## src/rtl/fetch_buffer.sv

```systemverilog
// Circular instruction queue between fetch and decode, with valid/ready on both sides and single-cycle flush.
// Optional same-cycle bypass when empty: define FETCH_BUFFER_BYPASS_EN.
module fetch_buffer #(
    parameter int DEPTH   = 8,
    parameter int INSTR_W = 32,
    parameter int PC_W    = 8
) (
    input  logic                       clk,
    input  logic                       rst,
    input  logic                       flush_i,
    input  logic                       in_valid_i,
    output logic                       in_ready_o,
    input  logic [INSTR_W-1:0]         in_instr_i,
    input  logic [PC_W-1:0]            in_pc_i,
    output logic                       out_valid_o,
    input  logic                       out_ready_i,
    output logic [INSTR_W-1:0]         out_instr_o,
    output logic [PC_W-1:0]            out_pc_o,
    output logic [$clog2(DEPTH+1)-1:0] count_o
);

    localparam int PTR_W = $clog2(DEPTH);
    localparam int CNT_W = $clog2(DEPTH+1);

    logic [INSTR_W-1:0] instr_mem_q [DEPTH];
    logic [INSTR_W-1:0] instr_mem_d [DEPTH];
    logic [PC_W-1:0]    pc_mem_q    [DEPTH];
    logic [PC_W-1:0]    pc_mem_d    [DEPTH];
    logic [PTR_W-1:0]   head_q, head_d;
    logic [PTR_W-1:0]   tail_q, tail_d;
    logic [CNT_W-1:0]   count_q, count_d;

    logic empty;
    logic bypass;
    logic push;
    logic pop;

    always_comb begin
        empty  = (count_q == '0);
        bypass = 1'b0;
`ifdef FETCH_BUFFER_BYPASS_EN
        bypass = empty && in_valid_i && !flush_i;
`endif
        in_ready_o  = (count_q < CNT_W'(DEPTH));
        out_valid_o = !empty || bypass;
        out_instr_o = '0;
        out_pc_o    = '0;
        if (!empty) begin
            out_instr_o = instr_mem_q[head_q];
            out_pc_o    = pc_mem_q[head_q];
        end else if (bypass) begin
            out_instr_o = in_instr_i;
            out_pc_o    = in_pc_i;
        end

        // A bypassed word taken by decode this cycle never enters storage.
        push = in_valid_i && in_ready_o && !flush_i && !(bypass && out_ready_i);
        pop  = !empty && out_ready_i && !flush_i;

        instr_mem_d = instr_mem_q;
        pc_mem_d    = pc_mem_q;
        head_d      = head_q;
        tail_d      = tail_q;
        count_d     = count_q;

        if (push) begin
            instr_mem_d[tail_q] = in_instr_i;
            pc_mem_d[tail_q]    = in_pc_i;
            tail_d              = tail_q + 1'b1;
        end
        if (pop) begin
            head_d = head_q + 1'b1;
        end
        case ({push, pop})
            2'b10:   count_d = count_q + 1'b1;
            2'b01:   count_d = count_q - 1'b1;
            default: count_d = count_q;
        endcase
        if (flush_i) begin
            head_d  = '0;
            tail_d  = '0;
            count_d = '0;
        end
    end

    assign count_o = count_q;

    always_ff @(posedge clk) begin
        if (rst) begin
            head_q  <= '0;
            tail_q  <= '0;
            count_q <= '0;
        end else begin
            head_q  <= head_d;
            tail_q  <= tail_d;
            count_q <= count_d;
        end
    end

    // Storage is left uncleared by reset/flush; count gates every read.
    always_ff @(posedge clk) begin
        instr_mem_q <= instr_mem_d;
        pc_mem_q    <= pc_mem_d;
    end

endmodule

```

## config.mk

```make
export PLATFORM = ihp-sg13g2
export DESIGN_NAME = fetch_buffer
export DESIGN_NICKNAME = d
export VERILOG_FILES = /design/src/rtl/fetch_buffer.sv
export SDC_FILE = /design/constraint.sdc
export NUM_CORES = 1
export LEC_CHECK = 0
export ABC_AREA = 1
export BUFFER_PORTS_ARGS = -buffer_cell sg13g2_buf_1
export CAP_MARGIN = 10
export CORE_UTILIZATION = 50
export CTS_CLUSTER_SIZE = 6
export DETAILED_ROUTE_END_ITERATION = 10
export PLACE_DENSITY = 0.7
export SLEW_MARGIN = 0
export SYNTH_ARGS = -nofsm -noshare
export SYNTH_HDL_FRONTEND = slang
export SYNTH_SLANG_ARGS = --single-unit
```

## constraint.sdc

```tcl
create_clock -name clk -period 1.9 [get_ports clk]
set_clock_uncertainty 0.2 [all_clocks]
set_input_delay 0.095 -clock clk [delete_from_list [all_inputs] [get_ports clk]]
set_output_delay 0.095 -clock clk [all_outputs]
set_load 0.005 [all_outputs]
```

After elaboration in Yosys (flattened, before gate mapping)
Cells that the tools add are included.
- muxes and demuxes: 15
- bitwise operators: 2
- shift-type cells: 0
- div/mod/pow operators: 0
- multipliers: 0
- reduce and logical (&&, ||, !) cells: 10
- eq/ne operators: 2
- $add $sub $neg: 4
- $lt $le $gt $ge: 4
- operator list (cell ; number):
    $bwmux W256 ; 1
    $mux W32 ; 4
    $bmux W32 S3 ; 1
    $demux W32 S3 ; 1
    $bwmux W64 ; 1
    $mux W8 ; 4
    $bmux W8 S3 ; 1
    $demux W8 S3 ; 1
    $ge A4 B4 Y1 const B ; 2
    $not A3 Y4 ; 2
    $pmux W4 S2 ; 1
    $add A3 B1 Y3 const B ; 2
    $logic_and A1 B1 Y1 ; 5
    $add A4 B1 Y4 const B ; 1
    $logic_not A4 Y1 ; 1
    $lt A4 B1 Y1 const B ; 1
    $lt A4 B4 Y1 const B ; 1
    $sub A4 B1 Y4 const B ; 1
    $eq A2 B1 Y1 const B ; 1
    $eq A2 B2 Y1 const B ; 1
    $logic_not A1 Y1 ; 2
    $reduce_bool A2 Y1 ; 1
    $reduce_or A2 Y1 ; 1
- bits in latches: 0
- ROM bits: 0
- register bits after elaboration: 330
- bits in writable memories: 0
- input port bits: 45
- logic and storage cells: 56
- memories kept: 0

Longest topological paths before layout
Gate-level depths: netlist of the first run.
- depth in word-level cells: 6
- gate-level depth with buffers: 10
- depth with buffers taken out: 9

Worst setup path before layout of the first run
Ideal clock, no wire load.
- kind: register to register
- start: register count_q[0] (netlist: count_o[0])
- end: register count_q[1] (netlist: count_o[1])
- stages on the path, launching flop included: 9
- clock period less this slack: 1207 ps
- data arrival time: 883 ps
- path slack: 693 ps
- buffers on the path: 1
- setup time: 124 ps
- data required time: 1576 ps
- cell sequence: dfrbpq_1 -> nor2_1 -> nand2_2 -> buf_8 -> nand4_1 -> nand2_1 -> nor2b_1 -> xnor2_1 -> a21oi_1
- word-level cells in the longest chain between the ends: 6
- elaborated cells on any way between the ends: 13
- ends and longest elaborated chain (what ; line ; source):
    start, declared ; 31 ; logic [CNT_W-1:0] count_q, count_d;
    start signal, assigned ; 96 ; count_q <= count_d;
    parallel branches: the longest is 6 deep, another holds $lt A4 B4 Y1 ; - ;
Several ways; the timed one is not identified.
A chain may end at the register's enable or synchronous reset.

Worst setup path in the final report of the first run
- start: register count_q[3] (netlist: count_o[3])
- end: register count_q[1] (netlist: count_o[1])
The elaborated chain is that of the path after synthesis.

==> metrics.txt, run 1 <==
status=finished clean; Synth area leaders=dfrbpq_1 58%, o21ai_1 11%, nand2_1 9.3%; Routed WL=56.0 mm; Hold Vio Cnt, Final=0; hold_ws=0.0842 ns; die footprint=0.0736 sq mm; CTS tree=done; clock share of power=38.6%; Die Y=271 microns; Post-DRT Antenna Nets=0; RSZ-0062 raised after global routing=false; crit path launch type=register; Final #Nets=2329; upper clock frequency limit=0.555 GHz; Worst Setup End Kind=register; Seq/Total Area, Yosys=57.9%; Area after DPL=0.0312 sq mm; switching power share of the total=15.7%; Overall Global Routing Usage=9.90%; Seq pwr share=56.7%; top_reg_cell synth=dfrbpq_1; P_leak=1480 nW; Synth cell types=22; max-fanout violation count=0; share of cells above drive strength 1=5.91%; initial core utilization=50.6%; root buffer cell=buf_8; max-slew violation count=0; part of the cycle the worst path needs=94.9%; Area Overhead vs Synth=24.9%; TAP cells=0; Ys Warns=1; total design power=17.6 mW; Syn Std Cell Area=0.0279 sq mm; Max Buffers Root-to-Sink=3; # port buffers=90; Core Box Area=0.0552 sq mm; placed wire-length estimate=41.5 mm; switching pwr=2.75 mW; post-synthesis register bit count=330; worst slew pin tran=0.306 ns; Die W=271 microns; Data arrival, critical path=1.80 ns; final setup fails=0; Synth top area share=57.9%; DRC violations left=0; Yosys top cell by area=dfrbpq_1; HP Class=reg -> reg; Vias/cell=5.72; post-route design area=0.0349 sq mm; IO Count=91; first-pass GRT wire length=87.7 mm; Synth Instances=1677; Vias=13100; Req. time, crit path=1.90 ns; drt pass-1 iters=5; routability cong.=0.476; Ant. Diodes=0; Setup CP Type=reg -> reg; initial antenna violation count=0; Comb pwr share=4.7%; Worst-Skew Late Latency=0.33 ns; crit-path max FO=4; FP Rows=62; clock-pin slew of the registers on the worst-case setup and hold paths=0.02 ns; CTS Sinks=330; max_slew headroom=87.8%; Tmin final=1.80 ns; PD cells=503 mW/mm^2; CTS Buf Count=64; vias in the first global route=13200; fillers=2805; maxcap violations=0; GRT overflow=0; initial DRC count=560; Worst VDD drop=7.60 mV; post-synthesis area per instance=16.7 sq um; WL per Instance=24.5 microns; largest net degree at the start of global routing=9; Post-synth top cells=358 x nand2_1, 330 x dfrbpq_1, 324 x o21ai_1; Max H-tree Level=3; TNS Setup=0 ns; P_int=14.8 mW; most frequent cell after synthesis=nand2_1
kinds of logic (layout without fill, tap and decap cells):
group,after synthesis,count (layout),share of synthesized area (%)
other,1,330,0.0260
AND/OR/NAND/NOR,748,748,22.4
AO/OA/AOI/OAI,413,413,13.8
XOR/XNOR,2,2,0.104
buffers and inverters,183,460,5.76
flip-flops,330,330,57.9
worst max-delay path: stages, from the launching register on:
cell and delay [ns]:
dfrbpq_2 0.19, inv_2 0.04, nand2_1 0.07, nor2_2 0.09, inv_1 0.06, dlygate4sd3_1 0.39
a21oi_2 0.08, o21ai_1 0.08, dlygate4sd3_1 0.39, a21oi_1 0.07
flip-flops by register name, indices dropped and copies added, names as in the netlist:
name,flops
count_o,4
pc_mem_q,64
head_q,3
instr_mem_q,256
tail_q,3
cell type report:
class,count,area [sq um],area share (%)
flip-flops and latches,330,16200,46.4
multi-input cells,1163,10200,29.1
repair buffers,341,3090,8.86
clock buffers,65,2750,7.89
tie cells,330,2400,6.87
inverters,54,307,0.879
layer usage:
| layer | track usage (%) | vias up | routed length, microns |
|---|---|---|---|
| Metal4 | 0.193 | 0 | 1740 |
| Metal2 | 23.4 | 6000 | 28500 |
| Metal3 | 16.6 | 268 | 25700 |
| Metal1 | - | 6796 | - |
| Metal5 | 0 | - | 0 |
path summary, 6_finish.rpt:
check,startpoint,to,slack [ns],depth (start not counted)
hold / removal,instr_mem_q[245]$_DFFE_PP_,instr_mem_q[245]$_DFFE_PP_,0.08,2
setup / recovery,count_o[3]$_SDFFE_PP0P_,count_o[1]$_SDFFE_PP0P_,0.1,9
hold reg to reg,instr_mem_q[245]$_DFFE_PP_,instr_mem_q[245]$_DFFE_PP_,0.08,2
setup reg to reg,count_o[3]$_SDFFE_PP0P_,count_o[1]$_SDFFE_PP0P_,0.1,9
power by group through the flow:
stage / Combinational (mW) / Clock (mW) / Sequential [mW]
after global routing: 0.921 / 7.06 / 9.97
after CTS: 0.802 / 6.81 / 9.95
after floorplan: 0.547 / 0 / 9.99
final: 0.817 / 6.78 / 9.95
after detailed placement: 0.737 / 0 / 10.0
after global placement: 0.721 / 0 / 10.0
timing repair:
item | in CTS | in global routing
endpoints found under the hold margin | 330 | 0
pin swaps | 0 | 1
setup endpoints to repair | 38 | 42
gates resized for setup | 14 | 37
setup buffers | 0 | 2
hold buffers | 48 | 0
placed cells by master, fill, tap and decap left out:
cell,Yosys,final
nand2b_1,161,161
a21oi_1,30,29
nand2_2,1,2
a22oi_1,59,59
nand3_1,162,162
tiehi,1,330
buf_2,53,46
buf_4,36,11
nor3_1,6,6
xnor2_1,2,2
inv_1,52,49
inv_2,2,4
dlygate4sd3_1,0,48
buf_16,0,56
o21ai_1,324,324
dfrbpq_2,0,1
a21oi_2,0,1
nand2_1,358,357
buf_1,39,235
nor2b_1,2,2
and3_1,40,40
nor2_1,15,14
nand4_1,1,1
buf_8,1,10
dfrbpq_1,330,329
nor2_2,2,3
inv_4,0,1
metrics by stage:
| step | std cells | util, % | setup WS, ns |
|---|---|---|---|
| final | 2283 | 63.1 | 0.0977 |
| after detailed placement | 2168 | 56.5 | 0.268 |
| after global placement | 2168 | 56.5 | 0.327 |
| after global routing | 2283 | 63.1 | 0.000146 |
| after CTS | 2281 | 62.9 | 0.00434 |
| after floorplan | 2006 | - | 0.693 |
Note: power is estimated with default switching activity, not from simulation.
==> run 2: changes to the inputs <==
- ABC_AREA: 1 -> not set
==> run 2 against run 1 <==
Effect of this change:
- register-to-register slack better by 0.24 ns
- largest cell class unchanged
- largest power group unchanged
- critical path type is now reg -> out
- combinational power is 19% higher
- synthesized area is 3.1% higher
- synthesized cell count down 25%
- final cell count decreased by 21%
==> metrics.txt, run 2 <==
post-synthesis area per instance=22.9 sq um (+37%); Routed WL=50.2 mm (-10%); largest net degree at the start of global routing=9 (unchanged); fin cells=1796 (-21%); Vias/cell=5.62 (-1.8%); Tmin final=1.80 ns (+0.00189 ns); routability cong.=0.484 (+1.6%); TAP cells=0 (unchanged); Syn Std Cell Area=0.0288 sq mm (+3.1%); WL per Instance=28.0 microns (+14%); initial DRC count=295 (-47%); RSZ-0062 raised after global routing=true; fillers=2722 (-3.0%); max-fanout violation count=0 (unchanged); share of cells above drive strength 1=8.18% (+2.3 points); clock-pin slew of the registers on the worst-case setup and hold paths=0.02 ns (about the same); drt pass-1 iters=4 (-1); IO Count=91 (unchanged); CTS tree=done; Synth Instances=1259 (-25%); CP Buf/Inv Count=3 (-1); GRT overflow=0 (unchanged); Final #Nets=1842 (-21%); Post-synth top cells=440 x mux2_1, 330 x dfrbpq_1, 94 x nor2_1; hold_ws=0.113 ns (+0.0289 ns); # port buffers=90 (unchanged); Placed Cells=1680 (-23%); initial antenna violation count=0 (unchanged); Die Y=275 microns (+1.3%); Die W=275 microns (+1.3%); Worst-Skew Late Latency=0.33 ns (about the same); max-slew violation count=0 (unchanged); Setup CP Type=reg -> out; Yosys top cell by area=dfrbpq_1; Max Buffers Root-to-Sink=3 (unchanged); DRC violations left=0 (unchanged); part of the cycle the worst path needs=95.0% (+0.10 points); Crit-path slowest cell=dfrbpq_2; Data arrival, critical path=1.51 ns (-0.29 ns); CTS Buf Count=64 (unchanged); dpl ws=0.234 ns (-0.0343 ns); FP Rows=63 (+1.6%); most frequent cells in the layout=440 x mux2_1, 330 x tiehi, 329 x dfrbpq_1, 170 x buf_1, 94 x nor2_1; Overall Global Routing Usage=8.67% (-1.2 points); register with the most flip-flops=instr_mem_q; HP Class=reg -> reg; maxcap violations=0 (unchanged); final setup fails=0 (unchanged); worst-path cell chain=buf_1 > buf_1 > mux2_1 > o21ai_1 > nor4_1 > buf_1; Ant. Diodes=0 (unchanged); total design power=17.9 mW (+2.1%); Top delay family on crit path=buffers and inverters; initial core utilization=50.5% (-0.073 points); status=finished clean; Crit path largest cell delay=0.25 ns (-0.14 ns); max reg flops=256 (unchanged); placed wire-length estimate=36.8 mm (-11%); Post-DRT Antenna Nets=0 (unchanged); vias in the first global route=11300 (-14%); Synth cell types=32 (+45%); crit path launch type=register; Synth top area share=56.1% (-1.8 points); worst slew pin tran=0.307 ns (+0.00140 ns); upper clock frequency limit=0.554 GHz (-0.10%); Core Box Area=0.0570 sq mm (+3.3%); Area Overhead vs Synth=22.5%; crit-path max FO=8 (+4); most frequent CP cell=buf_1; Worst VDD drop=10.5 mV (+38%); Seq/Total Area, Yosys=56.1% (-1.8 points); post-synthesis register bit count=330 (unchanged); P_leak=1610 nW (+8.6%); Max H-tree Level=3 (unchanged); commonest non-fill, non-tap cell in the layout=mux2_1; Vias=10100 (-23%); most frequent cell after synthesis=mux2_1; root buffer cell=buf_8; Worst Setup End Kind=output pin; Synth area leaders=dfrbpq_1 56%, mux2_1 28%, nor2_1 2.4%; die footprint=0.0756 sq mm (+2.7%); max_slew headroom=87.8% (about the same); Ys Warns=1 (unchanged); final setup margin=0.0959 ns (-0.00189 ns); first-pass GRT wire length=78.4 mm (-11%); Hold Vio Cnt, Final=0 (unchanged); top_reg_cell synth=dfrbpq_1; PD cells=508 mW/mm^2 (+0.97%); Req. time, crit path=1.60 ns (-0.30 ns); CTS Sinks=330 (unchanged)
## run 2: cell count changes after synthesis, moves of 39 or more
| cell | delta |
|---|---|
| a22oi_1 | -58 |
| nor2_1 | +79 |
| nand2b_1 | -113 |
| nand3_1 | -113 |
| nor4_1 | +41 |
| buf_1 | +39 |
| mux2_1 | +440 |
| inv_1 | -48 |
| nand2_1 | -315 |
| o21ai_1 | -282 |
| and3_1 | -39 |
## run 2: repair_timing
item / CTS / global route
pin swaps: 0 / 0
setup endpoints to repair: 26 / 31
cloned: 0 / 0
setup buffers: 5 / 0
hold buffers: 46 / 0
endpoints found under the hold margin: 330 / 0
resized for setup: 6 / 23
## run 2: cells by family (layout without fill, tap and decap cells)
group | count (synthesis) | after routing | share of synthesized area [%]
simple gates | 295 | 295 | 8.93
other cells | 1 | 330 | 0.0252
compound gates | 47 | 47 | 1.50
flops | 330 | 330 | 56.1
buf+inv | 138 | 346 | 5.27
xor+xnor | 8 | 8 | 0.403
mux | 440 | 440 | 27.7
## run 2: metal layers
metal / vias to the layer above / wire length, microns / GRT usage, %
Metal1: 5403 / - / -
Metal2: 4566 / 26300 / 20.7
Metal3: 121 / 22900 / 14.5
Metal4: 2 / 1030 / 0.0283
Metal5: - / 16 / 0
## run 2: final timing paths
kind / from / to / slack (ns) / depth (start not counted)
worst max-delay path: head_q[1]$_SDFFE_PP0P_ / out_instr_o[20] / 0.1 / 6
worst min-delay path: instr_mem_q[230]$_DFFE_PP_ / instr_mem_q[230]$_DFFE_PP_ / 0.11 / 1
worst max register to register: tail_q[1]$_SDFFE_PP0P_ / instr_mem_q[136]$_DFFE_PP_ / 0.34 / 5
worst min register to register: instr_mem_q[230]$_DFFE_PP_ / instr_mem_q[230]$_DFFE_PP_ / 0.11 / 1
## run 2: cell type report
cell class                 instances  area (sq um)  share of cell area, %
inverter                           5          29.0                 0.0823
tie                              330          2400                   6.79
timing repair buffer             276          2680                   7.60
multi-input combinational        790         11200                   31.9
sequential                       330         16200                   45.8
clock buffer                      65          2750                   7.81
## run 2: worst reg2reg max path, stage delays in order (launching register included)
cell and delay (ns):
dfrbpq_1 0.28, nand3_1 0.18, nor3_2 0.11, buf_1 0.17
buf_1 0.26, mux2_1 0.22
## run 2: per-stage QoR
stage	setup TNS [ns]	util, %	area, sq um
final	0	61.8	35300
after floorplan	0	-	31200
after detailed placement	0	55.3	31500
after CTS	0	61.6	35100
after global routing	-0.121	61.8	35300
after global placement	0	55.3	31500
## run 2: where the power goes
part	internal, mW	switching, mW
clock	4.59	2.17
combinational	0.536	0.440
sequential	10.0	0.166
total	15.1	2.78
==> run 3: changes to the inputs <==
- BUFFER_PORTS_ARGS: -buffer_cell sg13g2_buf_1 -> not set
- DONT_BUFFER_PORTS: not set -> 1
- PLACE_DENSITY: 0.7 -> 0.68
==> run 3 against run 2 <==
Effect of this change:
- setup slack improved by 0.071 ns
- global-route usage decreased by 0.13 points
- clock power about the same
- clock-buffer cell count unchanged
- sequential share of layout area increased by 1.0 points
- critical path type unchanged
- largest power group unchanged
==> metrics.txt, run 3 (synthesis gave the netlist of run 2 again) <==
CTS tree=done; Detail Route Metal3 WL=23.0 mm (+0.18%); max_slew headroom=86.6% (-1.2 points); R2R setup slack=0.27 ns (-0.07 ns); register with the most flip-flops=instr_mem_q; end of the worst register-to-register path=instr_mem_q[143]$_DFFE_PP_; total design power=17.9 mW (-0.40%); max-slew violation count=0 (unchanged); initial antenna violation count=0 (unchanged); Setup CP Type=reg -> out; Crit-path slowest cell=dfrbpq_1; TAP cells=0 (unchanged); hold_sp=in_valid_i; Hold Vio Cnt, Final=0 (unchanged); Req. time, crit path=1.60 ns (about the same); routability cong.=0.474 (-2.0%); P_leak=1660 nW (+3.1%); clock-pin slew of the registers on the worst-case setup and hold paths=0.02 ns (about the same); Post-CTS Setup Repair Bufs=0 (-5); largest net degree at the start of global routing=9 (unchanged); initial core utilization=50.5% (unchanged); root buffer cell=buf_8; Area Overhead vs Synth=19.8%; initial DRC count=342 (+16%); Vias/cell=5.68 (+1.2%); Routed WL=49.6 mm (-1.2%); max reg flops=256 (unchanged); IO Count=91 (unchanged); Data arrival, critical path=1.44 ns (-0.07 ns); HP Class=in -> reg; CTS Sinks=330 (unchanged); Tmin final=1.73 ns (-0.0711 ns); Worst R2R Path Depth=5 (unchanged); most frequent cells in the layout=440 x mux2_1, 330 x tiehi, 329 x dfrbpq_1, 94 x nor2_1, 79 x buf_1; Max H-tree Level=3 (unchanged); vias in the first global route=10700 (-5.1%); WL per Instance=29.3 microns (+4.6%); Worst Hold Depth=5 (+4); Core Box Area=0.0570 sq mm (unchanged); PD cells=517 mW/mm^2 (+1.8%); DRC violations left=0 (unchanged); CTS Buf Count=64 (unchanged); upper clock frequency limit=0.577 GHz (+4.1%); top sig layer=Metal4; max-fanout violation count=0 (unchanged); part of the cycle the worst path needs=91.2% (-3.7 points); commonest non-fill, non-tap cell in the layout=mux2_1; crit-path max FO=8 (unchanged); reg-to-reg startpoint=tail_q[1]$_SDFFE_PP0P_; Vias=9640 (-4.5%); Die Y=275 microns (unchanged); fin cells=1696 (-5.6%); crit path launch type=register; placed wire-length estimate=36.7 mm (-0.33%); worst slew pin tran=0.337 ns (+0.0302 ns); FP Rows=63 (unchanged); Max Buffers Root-to-Sink=3 (unchanged); Final #Nets=1742 (-5.4%); share of cells above drive strength 1=8.20% (+0.011 points); status=finished clean; die footprint=0.0756 sq mm (unchanged); Min-Delay Endpoint=instr_mem_q[138]$_DFFE_PP_; Post-DRT Antenna Nets=0 (unchanged); Worst Setup End Kind=output pin; first-pass GRT wire length=76.2 mm (-2.8%); GRT overflow=0 (unchanged); final setup fails=0 (unchanged); Overall Global Routing Usage=8.54% (-0.13 points); # port buffers=0 (-100%); Placed Cells=1585 (-5.7%); maxcap violations=0 (unchanged); Worst VDD drop=7.65 mV (-27%); Ant. Diodes=0 (unchanged); drt pass-1 iters=4 (unchanged); Metal4 WL=767 microns (-25%); Worst-Skew Late Latency=0.32 ns (about the same); Die W=275 microns (unchanged); Metal2 WL=25.9 mm (-1.5%); Crit path largest cell delay=0.24 ns (about the same); most frequent CP cell=buf_1; worst-path cell chain=nor2_1 > buf_2 > buf_1 > nand3_1 > o21ai_1 > nor4_2 > buf_1
-- run 3: metrics by stage --
step / hold slack [ns] / util [%] / cell area, sq um / worst slack [ns] / TNS (ns)
2_1_floorplan: 0.0556 / - / 31200 / 0.575 / 0
3_3_place_gp: 0.0280 / 54.1 / 30900 / 0.264 / 0
3_5_place_dp: 0.0276 / 54.1 / 30900 / 0.255 / 0
4_1_cts: 0.00947 / 60.4 / 34400 / -0.0119 / -0.0139
5_1_grt: 0.0210 / 60.5 / 34500 / -0.0157 / -0.0157
6_report: 0.0482 / 60.5 / 34500 / 0.167 / 0
-- run 3: area by class of cell --
class	count	area, sq um
Inverter	5	29.0
Multi-Input combinational cell	790	11200
Fill cell	2709	22500
Clock buffer	65	2750
Timing Repair Buffer	176	1930
Sequential cell	330	16200
Tie cell	330	2400
-- run 3: how the worst max path moves through the flow --
stage,from,end,slack [ns],depth (start not counted)
detailed placement,head_q[0]$_SDFFE_PP0P_,out_instr_o[19],0.25,5
global route,head_q[0]$_SDFFE_PP0P_,out_instr_o[4],-0.02,4
global placement,head_q[2]$_SDFFE_PP0P_,out_instr_o[19],0.26,5
finish,head_q[0]$_SDFFE_PP0P_,out_instr_o[8],0.17,7
CTS,head_q[0]$_SDFFE_PP0P_,out_instr_o[2],-0.01,5
floorplan,count_o[3]$_SDFFE_PP0P_,instr_mem_q[100]$_DFFE_PP_,0.58,6
-- run 3: power by group --
| group | internal (mW) | switching (mW) |
|---|---|---|
| Clock | 4.59 | 2.15 |
| Combinational | 0.510 | 0.419 |
| Sequential | 10.0 | 0.165 |
| Total | 15.1 | 2.73 |
-- run 3: what timing repair did --
item / in CTS / in global routing
resized for setup: 11 / 13
endpoints found under the setup margin: 23 / 40
endpoints found under the hold margin: 330 / 0
pin swaps: 0 / 0
hold buffers: 46 / 0
-- run 3: metal layers --
metal	global-route usage, %	vias up
Metal4	0.187	0
Metal5	0	-
Metal1	-	5202
Metal2	20.1	4352
Metal3	14.4	86
-- run 3: worst max-delay path, delay by kind of cell, from the launching register on --
family	cells	cell delay [ns]
AOI/OAI and AO/OA	1	0.07
DFF	1	0.24
and+or+nand+nor	3	0.29
buffers and inverters	3	0.50
